==> src/rtl/multi_song_reader.sv <==
// ---------------------------------------------------------------------------
// multi_song_reader
//
// Song sequencer that walks an external note ROM one song region at a time.
// Each ROM word is {note, duration}; a zero duration marks the end of a song.
// Every accepted note is handed to the note player as registered note and
// duration values with a one-cycle new_note pulse. The reader then waits for
// the player's note_done before it fetches the next word.
//
// Ports
//   clk        system clock, all logic on the rising edge
//   reset      synchronous, active-high
//   play       level: 1 = run, 0 = pause (never truncates a playing note)
//   song       selected song; a change aborts the current song cleanly
//   loop_en    1 = restart the song at its end instead of stopping
//   note_done  pulse from the player: current note finished
//   rom_addr   {cur_song, index}, registered
//   rom_data   {note, duration}, valid one cycle after rom_addr
//   note       current note, registered
//   duration   current duration, registered
//   new_note   one-cycle pulse, note/duration valid
//   song_done  one-cycle pulse at the end of a song
//   cur_song   song currently being read
//   index      current note index within the song
// ---------------------------------------------------------------------------
module multi_song_reader #(
  parameter int SONG_W = 2,
  parameter int IDX_W  = 5,
  parameter int NOTE_W = 6,
  parameter int DUR_W  = 6
) (
  input  logic                      clk,
  input  logic                      reset,
  input  logic                      play,
  input  logic [SONG_W-1:0]         song,
  input  logic                      loop_en,
  input  logic                      note_done,
  output logic [SONG_W+IDX_W-1:0]   rom_addr,
  input  logic [NOTE_W+DUR_W-1:0]   rom_data,
  output logic [NOTE_W-1:0]         note,
  output logic [DUR_W-1:0]          duration,
  output logic                      new_note,
  output logic                      song_done,
  output logic [SONG_W-1:0]         cur_song,
  output logic [IDX_W-1:0]          index
);

  typedef enum logic [2:0] {
    S_PAUSED,
    S_FETCH,
    S_DECODE,
    S_WAIT_DONE,
    S_DONE
  } state_t;

  localparam logic [IDX_W-1:0] IDX_ZERO = '0;
  localparam logic [IDX_W-1:0] IDX_ONE  = {{(IDX_W-1){1'b0}}, 1'b1};
  localparam logic [IDX_W-1:0] IDX_MAX  = '1;

  state_t state;

  // Split of the ROM word as it arrives during DECODE.
  logic [NOTE_W-1:0] rom_note;
  logic [DUR_W-1:0]  rom_dur;
  assign rom_note = rom_data[NOTE_W+DUR_W-1:DUR_W];
  assign rom_dur  = rom_data[DUR_W-1:0];

  // note_done is ignored in the cycle that announces the note. Without this,
  // a stale pulse from the previous note could skip the note just issued.
  logic done_accept;
  assign done_accept = (state == S_WAIT_DONE) && note_done && !new_note;

  // End of song: either the zero-duration sentinel or the last slot of the
  // song region finishing. The index never wraps through overflow.
  logic at_end;
  assign at_end = ((state == S_DECODE) && (rom_dur == '0)) ||
                  (done_accept && (index == IDX_MAX));

  logic song_change;
  assign song_change = (song != cur_song);

  // NOTE: all state below is updated with non-blocking assignments so every
  // branch sees the pre-edge values of state, index and cur_song; blocking
  // assignments here would leak updated values into later decisions.
  always_ff @(posedge clk) begin
    if (reset) begin
      state     <= S_PAUSED;
      cur_song  <= song;
      index     <= IDX_ZERO;
      rom_addr  <= '0;
      note      <= '0;
      duration  <= '0;
      new_note  <= 1'b0;
      song_done <= 1'b0;
    end else begin
      // Pulses default low and are raised only in the cycle that needs them.
      new_note  <= 1'b0;
      song_done <= 1'b0;

      if (song_change) begin
        // Abort: any ROM read in flight belongs to the old song and is never
        // decoded because the state restarts at FETCH or PAUSED.
        cur_song <= song;
        index    <= IDX_ZERO;
        note     <= '0;
        duration <= '0;
        if (play) begin
          state    <= S_FETCH;
          rom_addr <= {song, IDX_ZERO};
        end else begin
          state <= S_PAUSED;
        end
      end else if (at_end) begin
        song_done <= 1'b1;
        index     <= IDX_ZERO;
        if (!loop_en) begin
          state <= S_DONE;
        end else if (play) begin
          state    <= S_FETCH;
          rom_addr <= {cur_song, IDX_ZERO};
        end else begin
          state <= S_PAUSED;
        end
      end else begin
        unique case (state)
          S_PAUSED: begin
            if (play) begin
              state    <= S_FETCH;
              rom_addr <= {cur_song, index};
            end
          end

          // The ROM registers rom_addr on this edge; its data is valid
          // throughout DECODE.
          S_FETCH: state <= S_DECODE;

          // A zero duration is taken by at_end above, so the word here is
          // always a real note.
          S_DECODE: begin
            note     <= rom_note;
            duration <= rom_dur;
            new_note <= 1'b1;
            state    <= S_WAIT_DONE;
          end

          // The player is allowed to finish the note even when play is low.
          // Only the next fetch is held back, and it waits in PAUSED.
          S_WAIT_DONE: begin
            if (done_accept) begin
              index <= index + IDX_ONE;
              if (play) begin
                state    <= S_FETCH;
                rom_addr <= {cur_song, index + IDX_ONE};
              end else begin
                state <= S_PAUSED;
              end
            end
          end

          // Idle until reset or a song change. note and duration hold.
          S_DONE: state <= S_DONE;

          default: state <= S_PAUSED;
        endcase
      end
    end
  end

endmodule
==> config.mk <==
export PLATFORM = asap7
export DESIGN_NAME = multi_song_reader
export DESIGN_NICKNAME = d
export VERILOG_FILES = /design/src/rtl/multi_song_reader.sv
export SDC_FILE = /design/constraint.sdc
export NUM_CORES = 1
export LEC_CHECK = 0
export BUFFER_PORTS_ARGS = -buffer_cell BUFx2_ASAP7_75t_R
export CAP_MARGIN = 20
export CORE_MARGIN = 1.2
export CORE_UTILIZATION = 40
export CORNER = WC
export DETAILED_ROUTE_END_ITERATION = 12
export GPL_ROUTABILITY_DRIVEN = 0
export HOLD_SLACK_MARGIN = 8.0
export PLACE_DENSITY_LB_ADDON = 0.15
export SKIP_CTS_REPAIR_TIMING = 1
export SLEW_MARGIN = 20
export SYNTH_ARGS = -nofsm -noshare
export SYNTH_HDL_FRONTEND = slang
export SYNTH_SLANG_ARGS = --single-unit
==> constraint.sdc <==
# times in ps, capacitances in fF
create_clock -name clk -period 1555 [get_ports clk]
set_input_delay 311 -clock clk [delete_from_list [all_inputs] [get_ports clk]]
set_output_delay 311 -clock clk [all_outputs]
set_load 2 [all_outputs]
# --- Word level (Yosys, flattened, before mapping) ---
# Index checks and enable logic that the tools add are counted.
word_totals:
  memories: 0
  latch_bits: 0
  ram_bits: 0
  rom_bits: 0
  inputBits: 19
  register_bits: 31
classes:
  reduce_logical: 16
  add_sub_neg: 1
  order_cmp: 0
  mul: 0
  bitwise_logic: 1
  shifts: 0
  n_mux: 20
  n_eq_ne: 13
  div_mod_pow: 0
op_table:
  columns: ["op", "n"]
  rows:
  - ["2-to-1 mux 7 bit", 8]
  - ["2-to-1 mux 3 bit", 5]
  - ["case mux 3 bit (5 select lines)", 1]
  - ["case mux 7 bit (2 select lines)", 1]
  - ["inequality test 4 bit (second input constant)", 3]
  - ["AND reduction 7 bit", 1]
  - ["equality test 3 x 2 -> 1 bit (second input constant)", 2]
  - ["logical NOT 6 bit", 1]
  - ["inequality test 3 bit (second input constant)", 2]
  - ["AND reduction 2 bit", 3]
  - ["adder 5 x 1 -> 5 bit (second input constant)", 1]
  - ["equality test 5 bit (second input constant)", 1]
  - ["logical AND 1 bit", 4]
  - ["2-to-1 mux 2 bit", 2]
  - ["nonzero test 4 bit", 1]
  - ["equality test 3 x 1 -> 1 bit (second input constant)", 1]
  - ["equality test 3 bit (second input constant)", 1]
  - ["logical NOT 3 bit", 1]
  - ["2-to-1 mux 1 bit", 3]
  - ["inequality test 3 x 2 -> 1 bit (second input constant)", 1]
  - ["OR reduction 3 bit", 1]
  - ["inequality test 2 bit", 1]
  - ["inequality test 2 bit (second input constant)", 1]
  - ["nonzero test 2 bit", 1]
  - ["other kinds (4)", 4]

# --- Logic depth before layout (Yosys ltp) ---
# Gate-level depths: netlist of run 1.
logic_depth:
  word_depth: 7
  depth_mapped: 8
  depth_no_buf: 6

# --- Worst setup path after synthesis of run 1 ---
# OpenSTA, ideal clock, no wires.
synth_timing:
  path_kind: "input to register"
  from: "in note_done"
  to: "reg rom_addr[5]"
  t_required_ps: 1528.1
  t_arrival_ps: 642.4
  path_buffers: 1
  setup_time_ps: 26.9
  stages: 7
  path_slack_ps: 885.7
  cell_sequence: "NAND2x1 -> OR5x1 -> OA22x2 -> OR3x2 -> NAND2x2 -> OA211x2 -> BUFx6f"
synth_between:
  elab_chain_len: 6
  word_cells_on_any_way: 13
  cone_classes: "5 x eq/ne; 2 x mux; 6 x reduce/logical"
synth_lines:
  columns: ["element", "line_no", "text"]
  rows:
  - ["start: declaration", "37", "input logic note_done,"]
  - ["logical AND 1 bit * (2 in a row)", "71", "assign done_accept = (state == S_WAIT_DONE) && note_done && !new_note;"]
  - ["logical AND 1 bit", "77", "(done_accept && (index == IDX_MAX));"]
  - ["logical OR 1 bit", "76", "assign at_end = ((state == S_DECODE) && (rom_dur == '0)) ||"]
  - ["inequality test 4 bit (no source line) (tied with other cells)", null, null]
  - ["AND reduction 7 bit (no source line) / 2-to-1 mux 7 bit (equally long branches)", null, null]
  - ["end signal: assignment", "109", "rom_addr <= {song, IDX_ZERO};"]
  - ["end signal: assignment", "120", "rom_addr <= {cur_song, IDX_ZERO};"]
  - ["end signal: assignment", "129", "rom_addr <= {cur_song, index};"]
  - ["end: declaration", "38", "output logic [SONG_W+IDX_W-1:0] rom_addr,"]
# Every way passes the cells marked *; elsewhere a longest branch is shown, timed or not.
# A chain may end at the register's enable or synchronous reset.

# --- Final worst setup path of run 1 ---
layout_timing:
  from: "in note_done"
  to: "reg rom_addr[6]"
# Same word-level chain as after synthesis.

==> load_flow_metrics.sql, run 1 <==
INSERT INTO impl_metrics (metric_group, metric, value, unit) VALUES
('global_routing', 'grt.m4_usage', '0.02696', ''),
('sta', 'slew_headroom', '0.5347', ''),
('sta', 'timing.final.hold_violations', '0', ''),
('floorplanning', 'fp.dieW', '9.964', 'um'),
('clocking', 'cts_max_level', '2', ''),
('critical_path', 'crit_path_end_kind', 'flip-flop', ''),
('critical_path', 'critical_path.max_fanout', '22', ''),
('critical_path', 'register_to_register_setup_slack', '987', 'ps'),
('logic_synthesis', 'synth_flop_cell', 'DFFHQNx1_ASAP7_75t_R', ''),
('critical_path', 'cp.required', '1608', 'ps'),
('floorplanning', 'die_h', '9.964', 'um'),
('floorplanning', 'effective_utilization_at_floorplan', '0.4183', ''),
('logic_synthesis', 'synth_comb_area_leader', 'compound AO/OA/AOI/OAI gates', ''),
('route', 'detail_route.drc_violations', '0', ''),
('route', 'detail_route.vias_per_cell', '5.820', ''),
('global_routing', 'groute.layer.m2.usage', '0.1174', ''),
('global_routing', 'pin_count_of_the_biggest_net_entering_global_routing', '23', ''),
('logic_synthesis', 'synth.ff_latch_count', '31', ''),
('logic_synthesis', 'synthesis.yosys.warnings', '1', ''),
('sta', 'fmax', '1.524', 'GHz'),
('route', 'first_pass_detailed_route_iteration_total', '3', ''),
('route', 'final_routed_wire_length_divided_by_cell_count', '1.482', 'um'),
('finish', 'nNetsFinal', '242', ''),
('logic_synthesis', 'synthesis.instances', '193', ''),
('power_and_ir_drop', 'worst_vdd_drop', '0.2539', 'mV'),
('clocking', 'numClockSinks', '31', ''),
('route', 'drt.antenna.violating_nets', '0', ''),
('placement', 'post-place-cells', '270', ''),
('power_and_ir_drop', 'cellPowerDensity', '1325', 'mW/mm2'),
('global_routing', 'via_count_of_the_first_global_routing_pass', '1556', ''),
('floorplanning', 'die_area', '99.28', 'um2'),
('logic_synthesis', 'syn_avg_cell_area', '0.1186', 'um2'),
('placement', 'detailed_place_hpwl', '318.3', 'um'),
('finish', 'share_of_post_route_cells_with_drive_strength_above_1', '0.4063', ''),
('finish', 'multiInputGateArea', '10.41', 'um2'),
('logic_synthesis', 'netlist-cell-type-count', '25', ''),
('power_and_ir_drop', 'total_chip_power', '0.00003534', 'W'),
('floorplanning', 'design.portCount', '47', ''),
('logic_synthesis', 'netlist.top_cell.by_area', 'DFFHQNx1_ASAP7_75t_R', ''),
('global_routing', 'global_route.overflow_total', '0', ''),
('sta', 'max_slew_violations', '0', ''),
('critical_path', 'start_kind', 'input pin', ''),
('logic_synthesis', 'post_synth_fa_ha_maj_area_fraction', '0', ''),
('logic_synthesis', 'netlist_top_cells_count', '37 x INVx1_ASAP7_75t_R, 31 x DFFHQNx1_ASAP7_75t_R, 21 x BUFx2_ASAP7_75t_R, 17 x AO21x1_ASAP7_75t_R, 17 x OA211x2_ASAP7_75t_R', ''),
('critical_path', 'crit_arrival', '709', 'ps'),
('clocking', 'clkTransAtPathRegs', '48', 'ps'),
('placement', 'input_output_buffers', '46', ''),
('floorplanning', 'floorplan.core_area', '54.72', 'um2'),
('global_routing', 'grt_use_m3', '0.08874', ''),
('clocking', 'cts-root-to-sink-buffers', '2', ''),
('critical_path', 'crit_path_start', 'note_done', ''),
('finish', 'final_design_area_no_fill', '26.67', 'um2'),
('sta', 'endpoints_failing_setup', '0', ''),
('logic_synthesis', 'post_synth_xor_area_fraction', '0.02803', ''),
('logic_synthesis', 'synth-seq-area-share', '0.3949', ''),
('floorplanning', 'placementRows', '27', ''),
('clocking', 'clock_tree.root_cell', 'BUFx2_ASAP7_75t_R', ''),
('clocking', 'cts_tree', 'done', ''),
('job', 'maxCapViolCount', '0', ''),
('route', 'initialDrtViolationCount', '57', ''),
('sta', 'unrepaired_setup_endpoints_after_global_routing', 'no', ''),
('placement', 'dpl_cell_area', '26.00', 'um2'),
('logic_synthesis', 'netlist_area', '22.89', 'um2'),
('status', 'run_status', 'finished clean', ''),
('finish', 'syn2layout_area_growth', '16.49', '%'),
('critical_path', 'timing_worst_setup_path_type', 'in -> reg', ''),
('critical_path', 'ff2ff_path_depth', '6', ''),
('logic_synthesis', 'synth_top_area_frac', '0.3949', ''),
('global_routing', 'grt_util_all_layers', '0.05239', ''),
('critical_path', 'cp-endpoint', 'rom_addr[6]', ''),
('route', 'vias', '1618', '');
[layout by cell type (no fill, tap or decap)]
| cell | netlist | final |
|---|---|---|
| NAND2x2_ASAP7_75t_R | 1 | 1 |
| OA211x2_ASAP7_75t_R | 17 | 17 |
| OR4x1_ASAP7_75t_R | 3 | 3 |
| OA22x2_ASAP7_75t_R | 1 | 1 |
| BUFx2_ASAP7_75t_R | 21 | 52 |
| BUFx4f_ASAP7_75t_R | 0 | 2 |
| OR5x1_ASAP7_75t_R | 2 | 2 |
| OA21x2_ASAP7_75t_R | 5 | 5 |
| OAI21x1_ASAP7_75t_R | 2 | 2 |
| DFFHQNx1_ASAP7_75t_R | 31 | 31 |
| OR3x2_ASAP7_75t_R | 1 | 1 |
| AND2x2_ASAP7_75t_R | 3 | 3 |
| OR3x1_ASAP7_75t_R | 5 | 5 |
| AO21x1_ASAP7_75t_R | 17 | 17 |
| XNOR2x2_ASAP7_75t_R | 2 | 2 |
| AND3x1_ASAP7_75t_R | 10 | 10 |
| NOR2x1_ASAP7_75t_R | 4 | 4 |
| AOI21x1_ASAP7_75t_R | 2 | 2 |
| XOR2x2_ASAP7_75t_R | 2 | 2 |
| NAND2x1_ASAP7_75t_R | 12 | 12 |
| OAI22x1_ASAP7_75t_R | 1 | 1 |
| INVx1_ASAP7_75t_R | 37 | 37 |
| OR2x2_ASAP7_75t_R | 5 | 5 |
| AO22x1_ASAP7_75t_R | 4 | 4 |
| AND4x1_ASAP7_75t_R | 3 | 3 |
[through the flow]
| stage | hold WS (ps) | setup WS [ps] |
|---|---|---|
| floorplan | 81.11 | 885.7 |
| global placement | 85.69 | 821.0 |
| detailed placement | 86.29 | 819.0 |
| CTS | 86.12 | 902.6 |
| global route | 88.54 | 891.9 |
| finish | 85.13 | 898.9 |
[cell families after synthesis]
kind of cell | count (synthesis)
xor+xnor | 4
compound gates | 49
simple gates | 49
buf+inv | 60
flops | 31
[routing by layer]
layer | vias to the layer above | routed length, um | part of all wire
M7 | - | 0 | 0
M6 | 0 | 0 | 0
M5 | 0 | 26 | 0.063
M4 | 32 | 27 | 0.066
M3 | 85 | 176 | 0.43
M2 | 817 | 181 | 0.44
M1 | 684 | - | -
[cell type report]
type | count | share of cell area
repair buffers | 46 | 0.1258
multi-input cells | 102 | 0.3904
well taps | 54 | 0.05905
flip-flops and latches | 31 | 0.3390
inverters | 37 | 0.06069
clock buffers | 8 | 0.02515
[flip-flops by register name, summed over array words and instances (netlist names)]
name / count
new_note: 1
song_done: 1
rom_addr: 7
index: 5
state: 3
note: 6
duration: 6
cur_song: 2
[where the power goes]
group | leakage [nW] | switching (W) | internal [W]
logic | 253 | 0.00000226 | 0.00000237
clock network | 9.43 | 0.00000617 | 0.00000486
registers | 81.4 | 0.000000342 | 0.0000190
total | 344 | 0.00000878 | 0.0000262
[how the worst min path moves through the flow]
stage                  start       end  depth (start not counted)  slack (ps)
global placement    index[4]  index[4]                          1          86
detailed placement  index[4]  index[4]                          1          86
global route        index[4]  index[4]                          1          89
CTS                 index[4]  index[4]                          1          86
finish              index[4]  index[4]                          1          85
floorplan           index[4]  index[4]                          1          81
[worst max-delay path, cell delays in order]
cell                 delay, ps
BUFx2_ASAP7_75t_R           21
NAND2x1_ASAP7_75t_R         24
OR5x1_ASAP7_75t_R           88
OA22x2_ASAP7_75t_R          88
OR3x2_ASAP7_75t_R           84
NAND2x2_ASAP7_75t_R         41
OA211x2_ASAP7_75t_R         48
Power figures use the tool's default switching activity.
==> run 2: changes to the inputs <==
- ABC_AREA: not set -> 1
- clock period: 1555 -> 550 ps (I/O delays scaled with it)
==> load_flow_metrics.sql, run 2 <==
INSERT INTO impl_metrics (metric_group, metric, value, unit) VALUES
('finish', 'fillers', '371', ''),
('critical_path', 'worstPathCellList', 'NOR2x2 > NAND2x2 > NOR2x2 > NAND2x2 > NAND2x2 > NOR2x2 > OA21x2', ''),
('route', 'drt-total-wl', '443', 'um'),
('power_and_ir_drop', 'p_sw_frac', '0.2679', ''),
('logic_synthesis', 'synth_most_common_cell', 'INVx1_ASAP7_75t_R', ''),
('sta', 'unrepaired_setup_endpoints_after_global_routing', 'no', ''),
('sta', 'clock_skew', '6.934', 'ps'),
('logic_synthesis', 'asyncSetResetFlopFracSynth', '0', ''),
('finish', 'antenna_cells', '0', ''),
('global_routing', 'grt_util_all_layers', '0.05298', ''),
('floorplanning', 'effective_utilization_at_floorplan', '0.4212', ''),
('critical_path', 'register_to_register_setup_slack', '56', 'ps'),
('placement', 'detailed_place_hpwl', '362.5', 'um'),
('critical_path', 'cp_max_stage_delay', '121', 'ps'),
('route', 'first_pass_detailed_route_iteration_total', '2', ''),
('power_and_ir_drop', 'power.leakage', '398.3', 'nW'),
('power_and_ir_drop', 'total_switching_power', '0.00002758', 'W'),
('floorplanning', 'fp.dieW', '10.57', 'um'),
('floorplanning', 'placementRows', '29', ''),
('critical_path', 'cp.required', '604', 'ps'),
('floorplanning', 'floorplan.core_area', '63.42', 'um2'),
('clocking', 'cts_tree', 'done', ''),
('power_and_ir_drop', 'p_seq_frac', '0.524', ''),
('finish', 'nNetsFinal', '287', ''),
('logic_synthesis', 'synth.ff_latch_count', '31', ''),
('power_and_ir_drop', 'cellPowerDensity', '3250', 'mW/mm2'),
('critical_path', 'critical_path.top_delay_family', 'simple AND/OR/NAND/NOR gates', ''),
('logic_synthesis', 'synth-seq-area-share', '0.3384', ''),
('finish', 'final_cell_mix', '54 x BUFx2_ASAP7_75t_R, 53 x INVx1_ASAP7_75t_R, 31 x DFFHQNx1_ASAP7_75t_R', ''),
('critical_path', 'critPathBufInv', '0', ''),
('finish', 'syn2layout_area_growth', '18.61', '%'),
('min_path', 'hold_path.class', 'in -> reg', ''),
('critical_path', 'crit_path_top_delay_cell', 'DFFHQNx1_ASAP7_75t_R', ''),
('clocking', 'clock_tree.root_cell', 'BUFx2_ASAP7_75t_R', ''),
('power_and_ir_drop', 'power_frac_clock', '0.323', ''),
('route', 'initialDrtViolationCount', '20', ''),
('critical_path', 'crit_path_end_kind', 'flip-flop', ''),
('finish', 'share_of_post_route_cells_with_drive_strength_above_1', '0.3769', ''),
('power_and_ir_drop', 'total_chip_power', '0.0001030', 'W'),
('logic_synthesis', 'netlist.top_cell.by_area', 'DFFHQNx1_ASAP7_75t_R', ''),
('clocking', 'numCtsBuffers', '5', ''),
('route', 'final_routed_wire_length_divided_by_cell_count', '1.359', 'um'),
('logic_synthesis', 'synthesis.yosys.warnings', '1', ''),
('clocking', 'numClockSinks', '31', ''),
('power_and_ir_drop', 'cell_internal_power_dissipation', '0.00007498', 'W'),
('sta', 'worst-slew-pin-transition', '160.5', 'ps'),
('logic_synthesis', 'synthesis.nets', '241', ''),
('sta', 'tns_setup', '0', 'ps'),
('power_and_ir_drop', 'worst_vdd_drop', '0.8167', 'mV'),
('route', 'detail_route.drc_violations', '0', ''),
('floorplanning', 'die_area', '111.7', 'um2'),
('route', 'vias', '1734', ''),
('job', 'maxCapViolCount', '0', ''),
('power_and_ir_drop', 'power_frac_comb', '0.153', ''),
('logic_synthesis', 'synthesis.instances', '222', ''),
('clocking', 'clkTransAtPathRegs', '47', 'ps'),
('clocking', 'cts_max_level', '2', ''),
('logic_synthesis', 'netlist-cell-type-count', '24', ''),
('finish', 'max_flop_register', 'rom_addr', ''),
('placement', 'input_output_buffers', '46', ''),
('sta', 'timing.final.hold_violations', '0', ''),
('critical_path', 'critical_path.max_fanout', '25', ''),
('finish', 'mostFrequentLayoutCell', 'BUFx2_ASAP7_75t_R', ''),
('sta', 'timing.final.crit_period', '494.1', 'ps'),
('sta', 'max_slew_violations', '0', ''),
('logic_synthesis', 'netlist_top_cells_area', 'DFFHQNx1_ASAP7_75t_R 34%, AOI21x1_ASAP7_75t_R 9.2%, INVx1_ASAP7_75t_R 8.7%, NAND2x1_ASAP7_75t_R 6.6%, OA21x2_ASAP7_75t_R 6.1%', ''),
('critical_path', 'crit_arrival', '549', 'ps'),
('finish', 'registers_with_the_highest_flip_flop_counts', 'rom_addr x7, duration x6, note x6', ''),
('route', 'detail_route.vias_per_cell', '5.319', ''),
('clocking', 'clock_latency', '74', 'ps'),
('clocking', 'cts-root-to-sink-buffers', '2', ''),
('floorplanning', 'design.portCount', '47', ''),
('finish', 'largest_reg_flops', '7', ''),
('global_routing', 'global_route.overflow_total', '0', ''),
('status', 'run_status', 'finished clean', ''),
('global_routing', 'first_pass_grt_wire_length', '761', 'um'),
('logic_synthesis', 'netlist_top_cells_count', '53 x INVx1_ASAP7_75t_R, 31 x DFFHQNx1_ASAP7_75t_R, 21 x AOI21x1_ASAP7_75t_R, 20 x NAND2x1_ASAP7_75t_R, 17 x NOR2x1_ASAP7_75t_R', ''),
('logic_synthesis', 'synth_flop_cell', 'DFFHQNx1_ASAP7_75t_R', ''),
('logic_synthesis', 'synth_top_area_frac', '0.3384', ''),
('logic_synthesis', 'netlist_area', '26.71', 'um2'),
('finish', 'multiInputGateArea', '14.30', 'um2'),
('global_routing', 'pin_count_of_the_biggest_net_entering_global_routing', '26', ''),
('sta', 'fmax', '2.024', 'GHz'),
('sta', 'slew_headroom', '0.4984', ''),
('sta', 'endpoints_failing_setup', '0', ''),
('global_routing', 'via_count_of_the_first_global_routing_pass', '1787', ''),
('sta', 'finalCritPeriodShare', '0.8985', ''),
('finish', 'register_cell_area_after_layout', '9.040', 'um2'),
('critical_path', 'timing_worst_setup_path_type', 'reg -> reg', ''),
('floorplanning', 'die_h', '10.57', 'um'),
('logic_synthesis', 'syn_avg_cell_area', '0.1203', 'um2'),
('critical_path', 'start_kind', 'flip-flop', ''),
('route', 'drt.antenna.violating_nets', '0', '');
## run 2: cell count changes after synthesis, sizes merged, moves of 10 or more
cell	previous run	this run
AO21	17	3
BUF	23	10
AOI21	2	21
NAND2	13	23
OA211	17	2
OA21	5	16
NOR2	4	23
INV	37	54
## run 2: path summary, 6_finish.rpt
check	from	cells past startpoint	end
worst max-delay path	state[0]	7	note[4]
worst min-delay path	song[1]	1	cur_song[1]
worst max register to register	state[0]	7	note[4]
worst min register to register	rom_addr[1]	3	rom_addr[1]
## run 2: layout make-up
cell class | instances | share of cell area
inverters | 54 | 0.07547
repair buffers | 49 | 0.1127
multi-input cells | 127 | 0.4515
flip-flops and latches | 31 | 0.2853
clock buffers | 7 | 0.02163
well taps | 58 | 0.05338
## run 2: layer usage
metal | vias up | wire (um) | global-route usage
M6 | 0 | 0 | 0
M2 | 876 | 191 | 0.1137
M3 | 62 | 188 | 0.09357
M4 | 36 | 28 | 0.02542
M5 | 0 | 34 | 0.02861
M1 | 760 | - | -
M7 | - | 0 | 0
## run 2: kinds of logic (layout without fill, tap and decap cells)
kind of cell    count (synthesis)  after routing  share of synthesized area
simple gates                   65             65                     0.2593
buf+inv                        64            110                     0.1261
compound gates                 54             54                     0.2282
flops                          31             31                     0.3384
xor+xnor                        8              8                    0.04803
## run 2: power by group through the flow
stage	Combinational [W]	Sequential [W]	Clock, W
final	0.0000157	0.0000540	0.0000333
after global routing	0.0000168	0.0000540	0.0000358
after CTS	0.0000160	0.0000539	0.0000339
after detailed placement	0.0000159	0.0000562	0
after global placement	0.0000159	0.0000562	0
after floorplan	0.0000122	0.0000561	0
## run 2: per-stage QoR
stage | setup WS [ps] | hold WS [ps] | instance area (um2) | util | instances
finish | 55.85 | 38.76 | 31.68 | 0.4995 | 326
global route | 37.65 | 29.89 | 31.68 | 0.4995 | 326
CTS | 57.76 | 35.70 | 31.68 | 0.4995 | 326
detailed placement | 65.08 | 93.01 | 31.00 | 0.4887 | 319
global placement | 68.75 | 92.99 | 31.00 | 0.4887 | 319
floorplan | 118.0 | 98.61 | 26.71 | - | 222
==> run 3: changes to the inputs <==
- CELL_PAD_IN_SITES_DETAIL_PLACEMENT: not set -> 1
- CELL_PAD_IN_SITES_GLOBAL_PLACEMENT: not set -> 2
- CORE_UTILIZATION: 40 -> 31
- CTS_BUF_LIST: not set -> BUFx16f_ASAP7_75t_R
==> load_flow_metrics.sql, run 3 (synthesized netlist as in run 2, its figures left out) <==
INSERT INTO impl_metrics (metric_group, metric, value, unit) VALUES
('critical_path', 'crit_path_start', 'state[0]', ''),
('finish', 'final_cell_count_no_fill', '334', ''),
('finish', 'registers_with_the_highest_flip_flop_counts', 'rom_addr x7, duration x6, note x6', ''),
('sta', 'timing.final.crit_period', '487.3', 'ps'),
('power_and_ir_drop', 'worst_vdd_drop', '1.405', 'mV'),
('critical_path', 'critical_path.top_delay_family', 'simple AND/OR/NAND/NOR gates', ''),
('route', 'final_routed_wire_length_divided_by_cell_count', '1.452', 'um'),
('route', 'top_layer_used', 'M5', ''),
('global_routing', 'pin_count_of_the_biggest_net_entering_global_routing', '26', ''),
('power_and_ir_drop', 'cell_internal_power_dissipation', '0.0001099', 'W'),
('critical_path', 'crit_arrival', '521', 'ps'),
('critical_path', 'worstPathCellList', 'NOR2x2 > NAND2x2 > NOR2x2 > NAND2x2 > NAND2x2 > NOR2x2 > OA21x2', ''),
('finish', 'max_flop_register', 'rom_addr', ''),
('critical_path', 'timing_worst_setup_path_type', 'reg -> reg', ''),
('global_routing', 'grt_util_all_layers', '0.04820', ''),
('route', 'first_pass_detailed_route_iteration_total', '2', ''),
('finish', 'share_of_post_route_cells_with_drive_strength_above_1', '0.3769', ''),
('sta', 'endpoints_failing_setup', '0', ''),
('clocking', 'cts_max_level', '2', ''),
('critical_path', 'crit_path_end_kind', 'flip-flop', ''),
('critical_path', 'worstReg2RegStart', 'state[0]', ''),
('sta', 'finalCritPeriodShare', '0.8859', ''),
('critical_path', 'critPathBufInv', '0', ''),
('finish', 'mostFrequentLayoutCell', 'INVx1_ASAP7_75t_R', ''),
('clocking', 'cts-root-to-sink-buffers', '2', ''),
('critical_path', 'start_kind', 'flip-flop', ''),
('floorplanning', 'fp.dieW', '11.68', 'um'),
('power_and_ir_drop', 'p_sw_frac', '0.2300', ''),
('placement', 'dpl_cell_area', '31.30', 'um2'),
('floorplanning', 'floorplan.core_area', '82.27', 'um2'),
('finish', 'syn2layout_area_growth', '23.63', '%'),
('critical_path', 'cp-endpoint', 'duration[1]', ''),
('route', 'detail_route.vias_per_cell', '5.165', ''),
('placement', 'post-place-cells', '327', ''),
('critical_path', 'register_to_register_setup_slack', '63', 'ps'),
('power_and_ir_drop', 'p_seq_frac', '0.384', ''),
('clocking', 'clock_latency', '54', 'ps'),
('placement', 'detailed_place_hpwl', '393.8', 'um'),
('status', 'run_status', 'finished clean', ''),
('floorplanning', 'effective_utilization_at_floorplan', '0.3247', ''),
('sta', 'final.hold.worst_slack', '67.55', 'ps'),
('finish', 'largest_reg_flops', '7', ''),
('critical_path', 'cp_max_stage_delay', '110', 'ps'),
('floorplanning', 'die_h', '11.68', 'um'),
('clocking', 'cts_tree', 'done', ''),
('finish', 'final_design_area_no_fill', '33.02', 'um2'),
('route', 'drt.antenna.violating_nets', '0', ''),
('floorplanning', 'die_area', '136.5', 'um2'),
('power_and_ir_drop', 'power.leakage', '426.7', 'nW'),
('job', 'maxCapViolCount', '0', ''),
('power_and_ir_drop', 'power_frac_comb', '0.111', ''),
('critical_path', 'worstReg2RegEnd', 'duration[1]', ''),
('clocking', 'numCtsBuffers', '5', ''),
('sta', 'unrepaired_setup_endpoints_after_global_routing', 'no', ''),
('sta', 'max_slew_violations', '0', ''),
('route', 'routed-wl-m4', '35', 'um'),
('route', 'routedLengthm2', '222', 'um'),
('route', 'initialDrtViolationCount', '25', ''),
('finish', 'final_cell_mix', '53 x INVx1_ASAP7_75t_R, 48 x BUFx2_ASAP7_75t_R, 31 x DFFHQNx1_ASAP7_75t_R', ''),
('sta', 'fmax', '2.052', 'GHz'),
('critical_path', 'ff2ff_path_depth', '7', ''),
('route', 'vias', '1725', ''),
('critical_path', 'worstSetupPathDepth', '7', ''),
('sta', 'clock_skew', '2.479', 'ps'),
('route', 'drt-total-wl', '485', 'um'),
('global_routing', 'first_pass_grt_wire_length', '849', 'um'),
('sta', 'worst-slew-pin-transition', '162.8', 'ps'),
('clocking', 'clkTransAtPathRegs', '13', 'ps'),
('route', 'detail_route.drc_violations', '0', ''),
('route', 'm3RoutedLength', '198', 'um'),
('global_routing', 'via_count_of_the_first_global_routing_pass', '1825', ''),
('finish', 'nNetsFinal', '287', ''),
('power_and_ir_drop', 'total_switching_power', '0.00003296', 'W'),
('placement', 'input_output_buffers', '46', ''),
('sta', 'timing.final.hold_violations', '0', ''),
('critical_path', 'crit_path_top_delay_cell', 'DFFHQNx1_ASAP7_75t_R', ''),
('floorplanning', 'placementRows', '33', ''),
('power_and_ir_drop', 'cellPowerDensity', '4339', 'mW/mm2'),
('min_path', 'hold_path.class', 'in -> reg', ''),
('clocking', 'clock_tree.root_cell', 'BUFx16f_ASAP7_75t_R', ''),
('clocking', 'numClockSinks', '31', ''),
('floorplanning', 'design.portCount', '47', ''),
('critical_path', 'critical_path.max_fanout', '25', ''),
('sta', 'tns_setup', '0', 'ps'),
('global_routing', 'global_route.overflow_total', '0', ''),
('power_and_ir_drop', 'power_frac_clock', '0.505', ''),
('min_path', 'whs_path_depth', '1', ''),
('sta', 'slew_headroom', '0.4912', ''),
('finish', 'antenna_cells', '0', ''),
('critical_path', 'cp.required', '584', 'ps'),
('finish', 'finalCoreUtilization', '0.4014', '');
-- run 3: through the flow --
step,setup slack (ps),power [W]
2_1_floorplan,118.0,0.00006837
3_3_place_gp,54.44,0.00007231
3_5_place_dp,52.95,0.00007234
4_1_cts,59.70,0.0001446
5_1_grt,31.44,0.0001476
6_report,62.74,0.0001433
-- run 3: layout make-up --
class | instances | area [um2]
Clock inverter | 2 | 0.1166
Clock buffer | 5 | 1.604
Multi-Input combinational cell | 127 | 14.30
Timing Repair Buffer | 49 | 3.645
Tap cell | 66 | 1.925
Inverter | 54 | 2.391
Sequential cell | 31 | 9.040
Fill cell | 529 | 49.25
-- run 3: power groups by stage --
stage               Sequential, W  Combinational, W  Clock (W)
detailed placement      0.0000562         0.0000161          0
finish                  0.0000550         0.0000159  0.0000724
floorplan               0.0000561         0.0000122          0
CTS                     0.0000550         0.0000162  0.0000734
global placement        0.0000562         0.0000161          0
global route            0.0000550         0.0000170  0.0000756
-- run 3: worst min path at each step --
| stage | startpoint | endpoint | slack [ps] |
|---|---|---|---|
| detailed placement | rom_addr[3] | rom_addr[3] | 94 |
| CTS | song[0] | cur_song[0] | 66 |
| global placement | rom_addr[2] | rom_addr[2] | 93 |
| global route | song[0] | cur_song[0] | 66 |
| finish | song[0] | cur_song[0] | 68 |
| floorplan | rom_addr[4] | rom_addr[4] | 99 |
-- run 3: per-layer routing --
| layer | track usage | up-vias |
|---|---|---|
| M2 | 0.1139 | 883 |
| M6 | 0 | 0 |
| M4 | 0.02207 | 26 |
| M1 | - | 760 |
| M3 | 0.08182 | 56 |
| M7 | 0 | - |
| M5 | 0.02003 | 0 |
